<file path="src/rtl/move_replayer.sv">
// Drains recorded maze moves from the deque front, replays them against a local
// X/Y position and streams each step out over a valid/ready port.
module move_replayer #(
  parameter logic [3:0] START_X = 4'd0,
  parameter logic [3:0] START_Y = 4'd15,
  parameter logic [3:0] END_X   = 4'd15,
  parameter logic [3:0] END_Y   = 4'd0
) (
  input  logic       Clk,
  input  logic       our_reset,
  input  logic       start,
  input  logic       is_deque_empty,
  input  logic [1:0] stack_out,
  output logic       pop_front,
  output logic       out_valid,
  input  logic       out_ready,
  output logic [1:0] out_move,
  output logic [3:0] out_x,
  output logic [3:0] out_y,
  output logic [7:0] step_count,
  output logic       busy,
  output logic       done,
  output logic       error
);

  localparam logic [2:0] IDLE  = 3'd0;
  localparam logic [2:0] POP   = 3'd1;
  localparam logic [2:0] LOAD  = 3'd2;
  localparam logic [2:0] EMIT  = 3'd3;
  localparam logic [2:0] CHECK = 3'd4;
  localparam logic [2:0] DONE  = 3'd5;

  logic [2:0] state;
  logic [3:0] nxt_x;
  logic [3:0] nxt_y;
  logic       wrap;

  // Outputs decode straight from state, so the async reset clears them at once.
  assign pop_front = (state == POP);
  assign out_valid = (state == EMIT);
  assign busy      = (state == POP) || (state == LOAD) || (state == EMIT) || (state == CHECK);
  assign done      = (state == DONE);

  // out_x/out_y double as the replay position: the step result is the new position.
  always_comb begin
    // NOTE: every output gets a default first so no path leaves a latch behind.
    nxt_x = out_x;
    nxt_y = out_y;
    wrap  = 1'b0;
    unique case (stack_out)
      2'b00: begin nxt_x = out_x + 4'd1; wrap = (out_x == 4'hF); end
      2'b01: begin nxt_y = out_y + 4'd1; wrap = (out_y == 4'hF); end
      2'b10: begin nxt_x = out_x - 4'd1; wrap = (out_x == 4'h0); end
      2'b11: begin nxt_y = out_y - 4'd1; wrap = (out_y == 4'h0); end
    endcase
  end

  always_ff @(posedge Clk or posedge our_reset) begin
    // NOTE: sequential state uses non-blocking assignments so every register
    // sees the pre-edge values of the others.
    if (our_reset) begin
      state      <= IDLE;
      out_move   <= 2'b00;
      out_x      <= START_X;
      out_y      <= START_Y;
      step_count <= 8'd0;
      error      <= 1'b0;
    end else begin
      case (state)
        IDLE, DONE: begin
          if (start) begin
            out_x      <= START_X;
            out_y      <= START_Y;
            step_count <= 8'd0;
            error      <= 1'b0;
            state      <= is_deque_empty ? CHECK : POP;
          end
        end
        POP: state <= LOAD;
        LOAD: begin
          // stack_out is valid here: the deque registered it on the edge ending POP.
          out_move <= stack_out;
          out_x    <= nxt_x;
          out_y    <= nxt_y;
          if (wrap) error <= 1'b1;
          state    <= EMIT;
        end
        EMIT: begin
          if (out_ready) begin
            if (step_count == 8'hFF) error <= 1'b1;
            else                     step_count <= step_count + 8'd1;
            state <= is_deque_empty ? CHECK : POP;
          end
        end
        CHECK: begin
          if ((out_x != END_X) || (out_y != END_Y)) error <= 1'b1;
          state <= DONE;
        end
        default: state <= IDLE;
      endcase
    end
  end

endmodule

</file>
<file path="config.mk">
export PLATFORM = asap7
export DESIGN_NAME = move_replayer
export DESIGN_NICKNAME = d
export VERILOG_FILES = /design/src/rtl/move_replayer.sv
export SDC_FILE = /design/constraint.sdc
export NUM_CORES = 1
export LEC_CHECK = 0
export BUFFER_PORTS_ARGS = -buffer_cell BUFx2_ASAP7_75t_R
export CAP_MARGIN = 10
export CORE_ASPECT_RATIO = 1.5
export CORE_MARGIN = 2.5
export CORE_UTILIZATION = 61
export CORNER = TC
export DETAILED_ROUTE_END_ITERATION = 12
export GPL_TIMING_DRIVEN = 0
export PLACE_DENSITY = 0.87
export SLEW_MARGIN = 25
export SYNTH_ARGS = -nofsm -noshare
export SYNTH_HDL_FRONTEND = slang
export SYNTH_SLANG_ARGS = --single-unit
</file>
<file path="constraint.sdc">
# times in ps, capacitances in fF
create_clock -name Clk -period 590 [get_ports Clk]
set_input_delay 29.5 -clock Clk [delete_from_list [all_inputs] [get_ports Clk]]
set_output_delay 29.5 -clock Clk [all_outputs]
set_load 2 [all_outputs]
</file>
==> results list, run 1 <==
- Worst Path Buf+Inv: 1
- In this run the static leakage power is 0.0195 uW.
* Die Width: 9.99 um
- Post-route clock skew: 4.29 ps
* CTS max path bufs: 2
* Fin crit share: 55.8%
- For the worst setup path, the data required time is 627 ps.
- TritonCTS built the clock tree.
- Summed over all layers, the routed wires come to 485 um.
* First-pass detailed-route iteration total: 4
- For this configuration, the core starts out at a cell density of 66.0%.
- Headroom to the max-slew limit came out at 37.0%.
* Wire length of the first global-routing pass: 796 um
* Sequential cell area fraction in the yosys report: 36.6%
- By area the synthesized netlist is led by DFFASRHQNx1_ASAP7_75t_R 37%, AO21x1_ASAP7_75t_R 6.9%, INVx1_ASAP7_75t_R 5.6%.
- Summed over all failing endpoints, the final setup total negative slack is 0 ps.
- Number of nets in the final layout: 242
- The tool flagged a number of max-cap violations equal to 0.
* WL/cell: 1.71 um
- Cts bufs inserted: 3
* Top-level I/O count: 30
* Cts hold-fix bufs: 0
- Drt via density: 6.30
- At the end of routability-driven placement, the weighted congestion stood at 0.547.
* Yosys warnings: 1
* Transition time of the tightest slew-check pin: 202 ps
- Remaining global-route overflow: 0
- Synth top cells by count: 29 x INVx1_ASAP7_75t_R, 22 x DFFASRHQNx1_ASAP7_75t_R, 18 x AO21x1_ASAP7_75t_R, 11 x NAND2x1_ASAP7_75t_R, 11 x NOR2x1_ASAP7_75t_R
- The clock period could shrink to 329 ps.
- The region available for standard cell placement spans 34.5 um2.
* Number of storage elements in the synthesis netlist: 22
- Number of input and output port buffers inserted: 28
- Critical Path Source Type: flip-flop
- In this run the mean area of a mapped cell was 0.127 um2.
- The final-report max-slew violation count came to 0.
- Total power consumption of the routed design: 268 uW
- Based on the critical path, the design can be clocked at up to 3.04 GHz.
- Data arrival time of the worst path: 366 ps
- Post-Syn Instances: 179
- Layout filler cell count: 175
- The via count of the first global-routing pass is 1,715.
- Antenna diode count: 0
- Setup repair after global routing left no endpoint under its margin.
* DRC violation count after routing: 0
- The mapped netlist covers 22.8 um2.
- Compared with the post-synthesis result, the final layout area differs by 20.9%.
- Number of hold-slack violations in the final timing report: 0
- Insertion delay to the later sink of the worst-skew pair: 49 ps
* Top-area cell type share of the netlist area: 36.6%
* Slowest stage cell, crit path: DFFASRHQNx1_ASAP7_75t_R
- The floorplan step set the die height to 12.5 um.
* Crit path max-delay family: simple AND/OR/NAND/NOR gates
- Via Count: 1,788
* Top_reg_cell synth: DFFASRHQNx1_ASAP7_75t_R
- Cell type with the highest aggregate area in the netlist: DFFASRHQNx1_ASAP7_75t_R
- Resize count post-CTS: 0
- The min-delay analysis places its worst path in the category input pin to flip-flop.
* Site row count: 26
- Proportion of layout cells with a drive suffix above 1: 31.5%
* Most used standard cell by instance count after synthesis: INVx1_ASAP7_75t_R
* DP HPWL: 400 um
- Entering global routing, the biggest net connects 23 pins.
* Sink count of the clock tree: 22
- Clock-pin slew was measured on the worst setup and hold paths at 40 ps.
* Count of endpoints failing setup in the final report: 0
- In this run, the number of DRC markers left after iteration 0 of detailed routing was 47.
- Largest stage delay, worst path: 83 ps
* Share of synthesized registers carrying an async set or reset: 100%
* Final antenna-violating net count: 0
- Worst-path maximum fanout: 10
- In this run the number of H-tree levels came out at 1.
- Endpoint kind of the worst setup timing path: flip-flop
* Areal power density over the cells: 9720 nW/um2
- Post-CTS timing repair inserted 0 buffers for setup.
- Overall fraction of global-route tracks in use: 4.85%
- The run finished with clean final reports.
- Counting distinct cell types in the post-synthesis netlist gives 34.
* Area enclosed by the die boundary: 125 um2
- The worst-case IR drop observed on VDD is 3.61 mV.
- Root buffer cell: BUFx2_ASAP7_75t_R
* Worst setup path category: flip-flop to flip-flop
- Traced cell by cell, the critical path runs through OR4x1 > OR2x2 > OR5x1 > OA21x2 > BUFx6f > OAI21x1 > AO32x2.
[layout by cell type (no fill, tap or decap), types with 2 or more instances in the layout]
master	count
OA211x2_ASAP7_75t_R	4
AOI21x1_ASAP7_75t_R	5
AO21x1_ASAP7_75t_R	18
INVx1_ASAP7_75t_R	29
TIEHIx1_ASAP7_75t_R	22
AND5x1_ASAP7_75t_R	2
OAI21x1_ASAP7_75t_R	5
BUFx6f_ASAP7_75t_R	2
XNOR2x2_ASAP7_75t_R	3
AOI211x1_ASAP7_75t_R	2
NAND2x1_ASAP7_75t_R	11
AO32x2_ASAP7_75t_R	2
DFFASRHQNx1_ASAP7_75t_R	22
AND2x2_ASAP7_75t_R	7
OR5x1_ASAP7_75t_R	2
AND4x1_ASAP7_75t_R	4
OR2x2_ASAP7_75t_R	3
OR3x1_ASAP7_75t_R	9
OA21x2_ASAP7_75t_R	9
AND3x1_ASAP7_75t_R	8
BUFx2_ASAP7_75t_R	34
AO32x1_ASAP7_75t_R	3
OR4x1_ASAP7_75t_R	3
NOR2x1_ASAP7_75t_R	11
FAx1_ASAP7_75t_R	2
[metrics by stage]
step           instance area [um2]  worst slack (ps)  util, %  std cells  hold slack, ps
6_report                      27.5               261     79.8        284            18.5
5_1_grt                       27.5               255     79.8        284            17.5
4_1_cts                       27.5               262     79.8        284            16.7
3_5_place_dp                  27.3               266     79.0        280            72.3
3_3_place_gp                  27.3               268     79.0        280            72.3
2_1_floorplan                 23.7               278        -        200            52.7
[final cells by class]
cell class / instances / area (um2) / area share [%]
plain buffers: 6 / 0.627 / 2.28
clock buffers: 3 / 0.219 / 0.794
clock inverters: 1 / 0.0729 / 0.265
inverters: 32 / 1.53 / 5.56
multi-input cells: 118 / 12.2 / 44.4
flip-flops and latches: 22 / 8.34 / 30.3
well taps: 52 / 1.52 / 5.51
tie cells: 22 / 0.962 / 3.49
repair buffers: 28 / 2.04 / 7.41
[sequential cells by signal, indices dropped and copies added (netlist names)]
name	flops
step_count	8
out_x	4
out_y	4
state	3
out_move	2
error	1
[cells by family (layout without fill, tap and decap cells)]
kind of cell,after synthesis,in the layout,synth area share (%)
buffers and inverters,38,70,9.48
XOR/XNOR,4,4,2.82
adder cells (fa/ha/maj),2,2,1.79
other,1,22,0.192
AND/OR/NAND/NOR,62,62,25.1
flip-flops,22,22,36.6
AO/OA/AOI/OAI,50,50,24.0
[metal layers]
metal	wire length [um]	up-vias	global-route usage (%)	part of all wire (%)
M7	0	-	0	0
M6	0	0	0	0
M5	17	0	1.42	3.5
M4	47	19	2.18	9.7
M3	274	96	11.2	56
M2	146	984	8.47	30
M1	-	689	-	-
[path summary, 6_finish.rpt]
| path | slack, ps | from | cells past startpoint | endpoint |
|---|---|---|---|---|
| max | 261 | step_count[3] | 7 | step_count[1] |
| min | 18 | is_deque_empty | 4 | state[2] |
| max reg2reg | 261 | step_count[3] | 7 | step_count[1] |
| min reg2reg | 70 | out_move[1] | 2 | out_move[1] |
| max in group asynchronous | 482 | our_reset | 2 | out_y[1] |
| min in group asynchronous | 24 | our_reset | 2 | out_x[3] |
[worst register-to-register path: cells and delay by family, from the launching register on]
| kind | cells | stage delay [ps] |
|---|---|---|
| AOI/OAI and AO/OA | 3 | 67 |
| buffers and inverters | 1 | 28 |
| DFF | 1 | 83 |
| and+or+nand+nor | 3 | 140 |
[where the power goes]
part	leakage [uW]	internal (uW)	switching [uW]	total (uW)
Combinational	0.0156	80.2	92.2	172
Clock	0.000281	6.01	14.1	20.1
Sequential	0.00364	58.9	16.4	75.3
No activity file was read; power rests on OpenSTA's default activity.
==> run 2, diff against run 1 <==
--- a/config.mk
+++ b/config.mk
@@ -9,11 +9,11 @@
 export CAP_MARGIN = 10
 export CORE_ASPECT_RATIO = 1.5
 export CORE_MARGIN = 2.5
-export CORE_UTILIZATION = 61
+export CORE_UTILIZATION = 51
 export CORNER = TC
 export DETAILED_ROUTE_END_ITERATION = 12
 export GPL_TIMING_DRIVEN = 0
-export PLACE_DENSITY = 0.87
+export PLACE_DENSITY = 0.78
 export SLEW_MARGIN = 25
 export SYNTH_ARGS = -nofsm -noshare
 export SYNTH_HDL_FRONTEND = slang
==> constraint.sdc (replaced) <==
# times in ps, capacitances in fF
create_clock -name Clk -period 280 [get_ports Clk]
set_input_delay 14 -clock Clk [delete_from_list [all_inputs] [get_ports Clk]]
set_output_delay 14 -clock Clk [all_outputs]
set_load 2 [all_outputs]
==> run 2 against run 1 <==
- the run now ends with negative setup slack unresolved
- global-route usage decreased by 0.66 points
- critical path depth unchanged
- count of clock-buffer cells in the layout unchanged
- die area increased by 11%
- clock power increased by 90%
- core utilization decreased by 12 points
- register-to-register slack got worse by 270 ps
- cell count increased by 4.9%
- critical endpoint is now step_count[4]
- largest power group unchanged
==> results list, run 2 (same netlist as run 1, synthesis figures left out) <==
- Outcome: finished, violations left
- The final reports fail on negative setup slack.
- Total power consumption of the routed design: 583 uW (+120%)
- Die Width: 10.5 um (+4.7%)
* Insertion delay to the later sink of the worst-skew pair: 47 ps (-2 ps)
- The number of top-level design ports came to 30 (unchanged).
* Largest register FFs: 8 (unchanged)
- The total routing usage reported by global routing came to 4.19% (-0.66 points).
* Worst EP required: 315 ps (-312 ps)
- Crit path max-delay family: simple AND/OR/NAND/NOR gates
- Pre-CTS WS: -31.8 ps (-298 ps)
- In the final layout, the registers with the most flip-flops are step_count: 8 flops, out_x: 4 flops, out_y: 4 flops.
- Critical Path Source Type: flip-flop
- Pin count of the biggest net entering global routing: 23 (unchanged)
- Worst-path maximum fanout: 6 (-4)
- Largest stage delay, worst path: 73 ps (-10 ps)
- Clk network pwr share: 6.5% (-1.0 points)
- The share of total power in sequential cells came to 26.2% (-1.9 points).
* Final non-filler cell total: 298 (+4.9%)
* Crit. path cell count: 7 (unchanged)
- The number of clock buffers inserted by TritonCTS is 3 (unchanged).
- The area of the die is 138 um2 (+11%).
- The wire length per cell was 1.58 um (-7.4%).
* Tmin final: 285 ps (-43.7 ps)
- The least setup slack across all paths after layout is -5.25 ps (-266 ps).
- Cts hold-fix bufs: 0 (unchanged)
- The worst clock skew came to 3.96 ps (-0.336 ps).
* Synthesis-to-finish area growth: 25.1%
- Wire length of the first global-routing pass: 781 um (-1.9%)
* Slowest stage cell, crit path: DFFASRHQNx1_ASAP7_75t_R
- The post-route clock period utilization was 102% (+46 points).
* Number of hold-slack violations in the final timing report: 0 (unchanged)
- TritonCTS built the clock tree.
* CP Cell Sequence: OR4x1 > OR2x2 > OR5x1 > OA21x2 > BUFx6f > OAI21x1 > AO32x2
- Number of input and output port buffers inserted: 28 (unchanged)
- Number of nets in the final layout: 251 (+3.7%)
- Clock input transition at the sequential cells of the worst setup and hold paths: 36 ps (-4 ps)
- The total wire length after detailed routing came to 471 um (-2.9%).
- H-tree Lvls: 1 (unchanged)
- Part of the power in combinational logic: 67.3% (+2.9 points)
- Placed Cells: 286 (+2.1%)
* End of the worst register-to-register path: step_count[4]
- The post-detailed-route via-to-cell ratio is 5.97 (-5.2%).
- Worst Path Buf+Inv: 1 (unchanged)
- The count of unresolved DRC violations after routing was 0 (unchanged).
* Startpoint of the most critical register-to-register path: step_count[2]
- Worst hold path class: input pin to flip-flop
- Switching part of the total: 44.4% (-1.4 points)
- Most common cell after layout, fill and taps aside: BUFx2_ASAP7_75t_R
- The overall die height was 13.2 um (+5.6%).
- DP HPWL: 363 um (-9.2%)
- Data arrival time of the worst path: 320 ps (-46 ps)
- M2 usage in global routing: 8.16% (-0.31 points)
- Finished Core Util: 67.4% (-12 points)
- The row count is 29 (+12%).
* LEAKAGE: 0.0208 uW (+6.5%)
- The worst setup path is of the flip-flop to flip-flop kind.
- First-pass detailed-route iteration total: 4 (unchanged)
- The overall overflow remaining after global route came to 0 (unchanged).
* Final antenna-violating net count: 0 (unchanged)
- The max-cap violation count is 0 (unchanged).
- Setup repair after global routing missed its margin: yes
- Worst R2R Path Depth: 7 (unchanged)
- Endpoint kind of the worst setup timing path: flip-flop
* M4 track demand over resource in global routing: 1.48% (-0.70 points)
- The maximum operating frequency was 3.51 GHz (+15%).
- The most critical setup path has its startpoint at step_count[2].
* Most Used Layer, Global Route: M3
* Internal Pwr Total: 324 uW (+120%)
- The worst slew margin relative to its limit is 37.8% (+0.80 points).
- The library cells used most frequently in the layout, excluding fill and tap cells, are 34 x BUFx2_ASAP7_75t_R, 27 x INVx1_ASAP7_75t_R, 22 x DFFASRHQNx1_ASAP7_75t_R, 22 x TIEHIx1_ASAP7_75t_R, 18 x AO21x1_ASAP7_75t_R.
- Count of endpoints failing setup in the final report: 5 (+5)
* Areal power density over the cells: 20,500 nW/um2 (+110%)
* Antenna diode count: 0 (unchanged)
- Iteration-0 DRC count of the detailed router: 25 (-47%)
* VDD IR max: 7.11 mV (+97%)
- Final GP Congestion: 0.514 (-6.0%)
* Setup slack of the worst register-to-register path: -5 ps (-266 ps)
- The via count of the routed design was 1,778 (-0.56%).
- Vias in the first global route: 1,714 (-0.058%)
* Register name with the most flops: step_count
* Number of max-slew violations in the final report: 0 (unchanged)
* Core Box Area: 42.3 um2 (+23%)
- The slew at the pin closest to its max-slew limit is 199 ps (-2.56 ps).
* Critical Path End: step_count[4]
- The initial core utilization came to 53.9% (-12 points).
- Proportion of layout cells with a drive suffix above 1: 35.0% (+3.5 points)
- The number of buffers on the longest clock path is 2 (unchanged).
- The M3 track demand over resource in global routing was 9.06% (-2.1 points).
- Net switching power of the design: 259 uW (+110%)
* Sink count of the clock tree: 22 (unchanged)
- Root buffer cell: BUFx2_ASAP7_75t_R
[run 2: cell count changes in the layout (fill, tap and decap cells not counted)]
cell | previous run | this run
BUFx4f_ASAP7_75t_R | 1 | 0
INVx1_ASAP7_75t_R | 29 | 27
NAND2x2_ASAP7_75t_R | 0 | 1
INVx2_ASAP7_75t_R | 1 | 3
NAND2x1_ASAP7_75t_R | 11 | 10
INVx3_ASAP7_75t_R | 1 | 0
BUFx3_ASAP7_75t_R | 0 | 10
[run 2: repair_timing]
| action | in CTS | in global routing |
|---|---|---|
| gates resized for setup | 4 | 3 |
| endpoints found under the setup margin | 11 | 14 |
| pin swaps | 2 | 2 |
| gates cloned | 1 | 0 |
| setup buffers | 9 | 1 |
[run 2: worst min-delay path by stage]
stage              startpoint  endpoint  slack [ps]  cells past startpoint
2_1_floorplan    stack_out[0]  out_y[0]          37                      2
3_3_place_gp   is_deque_empty  state[2]          61                      4
3_5_place_dp   is_deque_empty  state[2]          61                      4
4_1_cts        is_deque_empty  state[2]           2                      4
5_1_grt        is_deque_empty  state[2]           4                      4
6_report       is_deque_empty  state[2]           2                      4
[run 2: stage by stage]
step                hold WS [ps]  instance area [um2]  setup TNS, ps
floorplan                   37.2                 23.7          -87.4
global placement            60.6                 27.4           -189
detailed placement          61.4                 27.4           -182
CTS                         1.81                 28.6          -29.7
global route                3.52                 28.5          -69.8
finish                      2.14                 28.5          -13.7
[run 2: cell type report]
cell class	count	area (um2)
fill	266	13.8
multi-input combinational	118	12.3
sequential	22	8.34
timing repair buffer	39	2.99
tap	58	1.69
inverter	32	1.56
tie	22	0.962
buffer	4	0.437
clock buffer	3	0.219
[run 2: tightest hold or removal path, cell delays in order]
cell,delay [ps]
BUFx2_ASAP7_75t_R,16
INVx1_ASAP7_75t_R,13
OR3x1_ASAP7_75t_R,18
NAND2x1_ASAP7_75t_R,8
[run 2: per-layer routing]
layer / vias up / wire length (um) / part of all wire [%]
M5: 0 / 19 / 4.0
M7: - / 0 / 0
M4: 19 / 40 / 8.5
M6: 0 / 0 / 0
M2: 963 / 162 / 34
M3: 89 / 249 / 53
M1: 707 / - / -
[run 2: power by group through the flow]
stage	sequential, uW	clock [uW]	combinational, uW
after CTS	152	38.9	399
after global routing	156	41.6	414
after global placement	160	0	361
final	153	38.1	392
after floorplan	156	0	296
after detailed placement	161	0	362
==> run 3, diff against run 2 <==
--- a/config.mk
+++ b/config.mk
@@ -13,7 +13,7 @@
 export CORNER = TC
 export DETAILED_ROUTE_END_ITERATION = 12
 export GPL_TIMING_DRIVEN = 0
-export PLACE_DENSITY = 0.78
+export PLACE_DENSITY_LB_ADDON = 0.25
 export SLEW_MARGIN = 25
 export SYNTH_ARGS = -nofsm -noshare
 export SYNTH_HDL_FRONTEND = slang
==> run 3 against run 2 <==
- the run still ends with negative setup slack unresolved
- power is 3.0% higher
- first-iteration DRC count decreased by 20%
- sequential power hardly changed
- worst setup slack gained 0.42 ps
- combinational power up 3%
- cell count grew 2.7%
- clock power rose by 13%
- register-to-register slack hardly changed
==> results list, run 3 (same netlist as run 1, synthesis figures left out) <==
- Post-route clock skew: 5.52 ps (+1.56 ps)
- Violated checks: negative setup slack
- The final-report max-slew violation count came to 0 (unchanged).
- The clock-pin transition on the worst setup and hold timing paths is 42 ps (+6 ps).
- The maximum VDD drop was 8.30 mV (+17%).
- Drt via density: 5.89 (-1.4%)
* Share of total power in sequential cells: 25.5% (-0.7 points)
- LEAKAGE: 0.0218 uW (+4.8%)
- Tmin final: 285 ps (-0.421 ps)
- The area of the core region is 42.3 um2 (unchanged).
* Finished Core Util: 69.0% (+1.6 points)
- Fin crit share: 102% (-0.15 points)
* Worst setup path category: flip-flop to flip-flop
- The final hold violation count was 0 (unchanged).
- The power per cell area was 20,600 nW/um2 (+0.63%).
- The number of buffers on the longest clock path is 2 (unchanged).
- The clock network latency to the later pin of the worst-skew pair was 50 ps (+3 ps).
- The number of antenna diodes is 0 (unchanged).
* H-tree Lvls: 1 (unchanged)
- The worst slew margin relative to its limit was 38.9% (+1.2 points).
- Overall fraction of global-route tracks in use: 4.20% (+0.0062 points)
- The overall power consumption came to 601 uW (+3.0%).
- The row count was 29 (unchanged).
- Pre-CTS WS: -35.2 ps (-3.38 ps)
* DRC violation count after routing: 0 (unchanged)
- Clk network pwr share: 7.2% (+0.7 points)
* Worst hold slack after final layout: 0.587 ps (-1.55 ps)
- The fraction of power consumed by combinational cells came to 67.3% (about the same).
* Final worst setup slack: -4.83 ps (+0.421 ps)
* Most common cell after layout, fill and taps aside: BUFx2_ASAP7_75t_R
- The buffers plus inverters on the worst setup path came to 2 (+1).
* Crit. path cell count: 7 (unchanged)
- Largest register FFs: 8 (unchanged)
- Final GP Congestion: 0.508 (-1.1%)
* Worst R2R Path Depth: 7 (unchanged)
* Worst EP required: 315 ps (about the same)
- Final antenna-violating net count: 0 (unchanged)
* Die Width: 10.5 um (unchanged)
- Vert. Die Dim: 13.2 um (unchanged)
* Largest stage delay, worst path: 73 ps (about the same)
- The overall overflow remaining after global route is 0 (unchanged).
* Most frequent cells in the layout: 34 x BUFx2_ASAP7_75t_R, 27 x INVx1_ASAP7_75t_R, 22 x DFFASRHQNx1_ASAP7_75t_R, 22 x TIEHIx1_ASAP7_75t_R, 18 x AO21x1_ASAP7_75t_R
* Wire length of the first global-routing pass: 790 um (+1.2%)
* Root buffer cell: BUFx2_ASAP7_75t_R
- Data arrival time of the worst path: 320 ps (about the same)
* Number of input and output port buffers inserted: 28 (unchanged)
- Critical Path Source Type: flip-flop
- Worst-path maximum fanout: 5 (-1)
- The maximum operating frequency came to 3.51 GHz (+0.15%).
- Proportion of layout cells with a drive suffix above 1: 37.1% (+2.1 points)
* First-pass detailed-route iteration total: 4 (unchanged)
- The cell depth of the worst hold path came to 3 (-1).
- The switching power share of the total is 44.2% (-0.16 points).
* Net switching power of the design: 265 uW (+2.6%)
* Largest registers in the final layout: step_count: 8 flops, out_x: 4 flops, out_y: 4 flops
- Crit path max-delay family: simple AND/OR/NAND/NOR gates
* Transition time of the tightest slew-check pin: 195 ps (-3.69 ps)
- The number of design-rule violations left by the first detailed-router iteration is 20 (-20%).
- DP HPWL: 372 um (+2.5%)
- The min-delay analysis places its worst path in the category input pin to flip-flop.
- Count of endpoints failing setup in the final report: 3 (-2)
- The max-cap violation count is 0 (unchanged).
- The number of clock buffers inserted by TritonCTS was 3 (unchanged).
- Setup Total Neg Slack: -13.6 ps (+0.121 ps)
- The number of nets in the finished design came to 258 (+2.8%).
- Relative to the synthesized area, the layout overhead comes to 28.0%.
- Area enclosed by the die boundary: 138 um2 (unchanged)
- The total wire length after detailed routing is 478 um (+1.5%).
* CP Cell Sequence: BUFx3 > OR3x2 > OR5x1 > OA21x2 > BUFx6f > OAI21x1 > AO32x2
- Setup repair after global routing missed its margin: yes
* Outcome: finished, violations left
- Slowest stage cell, crit path: DFFASRHQNx1_ASAP7_75t_R
- Ranked by flip-flop count, first place goes to step_count.
* Vias in the first global route: 1,704 (-0.58%)
* Via Count: 1,801 (+1.3%)
- TritonCTS built the clock tree.
- The wire length per cell was 1.56 um (-1.2%).
- The number of top-level design ports is 30 (unchanged).
- Starting utilization of the core area: 53.9% (unchanged)
- Endpoint kind of the worst setup timing path: flip-flop
* Pin count of the biggest net entering global routing: 23 (unchanged)
* Internal Pwr Total: 335 uW (+3.3%)
* Sink count of the clock tree: 22 (unchanged)
-- run 3: worst register-to-register path: stages, from the launching register on --
cell and delay, ps:
DFFASRHQNx1_ASAP7_75t_R 73, BUFx3_ASAP7_75t_R 26, OR3x2_ASAP7_75t_R 35, OR5x1_ASAP7_75t_R 48, OA21x2_ASAP7_75t_R 27, BUFx6f_ASAP7_75t_R 25, OAI21x1_ASAP7_75t_R 9, AO32x2_ASAP7_75t_R 30
-- run 3: per-stage QoR --
stage | instances | instance area, um2
2_1_floorplan | 200 | 23.7
3_3_place_gp | 286 | 27.4
3_5_place_dp | 286 | 27.4
4_1_cts | 302 | 28.9
5_1_grt | 306 | 29.2
6_report | 306 | 29.2
-- run 3: what timing repair did --
action / in CTS / in global routing
cloned: 1 / 0
resized for setup: 4 / 4
pin swaps: 2 / 3
hold buffers: 1 / 0
endpoints found under the hold margin: 1 / 0
endpoints found under the setup margin: 11 / 14
setup buffers: 10 / 6
-- run 3: layout make-up --
cell class                      count  area [um2]
Buffer                              4       0.423
Clock buffer                        3       0.219
Clock inverter                      1      0.0729
Fill cell                         224        13.1
Inverter                           32        1.57
Multi-Input combinational cell    118        12.3
Sequential cell                    22        8.34
Tap cell                           58        1.69
Tie cell                           22       0.962
Timing Repair Buffer               46        3.59
-- run 3: per-layer routing --
metal	vias up	global-route usage (%)	routed length, um
M5	0	0.967	12
M7	-	0	0
M1	721	-	-
M4	17	1.71	44
M3	85	9.21	257
M6	0	0	0
M2	978	8.27	164
-- run 3: final timing paths --
| path | from | end | slack (ps) |
|---|---|---|---|
| max | state[1] | step_count[1] | -5 |
| min | stack_out[0] | out_y[0] | 0.6 |
| max reg2reg | state[1] | step_count[1] | -5 |
| min reg2reg | out_move[1] | out_move[1] | 70 |
| max in group asynchronous | our_reset | out_y[2] | 191 |
| min in group asynchronous | our_reset | step_count[3] | 5 |
-- run 3: power groups by stage --
stage / Combinational, uW / Sequential, uW / Clock (uW)
6_report: 404 / 153 / 43.2
5_1_grt: 426 / 156 / 46.2
4_1_cts: 399 / 153 / 44.0
3_5_place_dp: 362 / 161 / 0
3_3_place_gp: 360 / 161 / 0
2_1_floorplan: 296 / 156 / 0
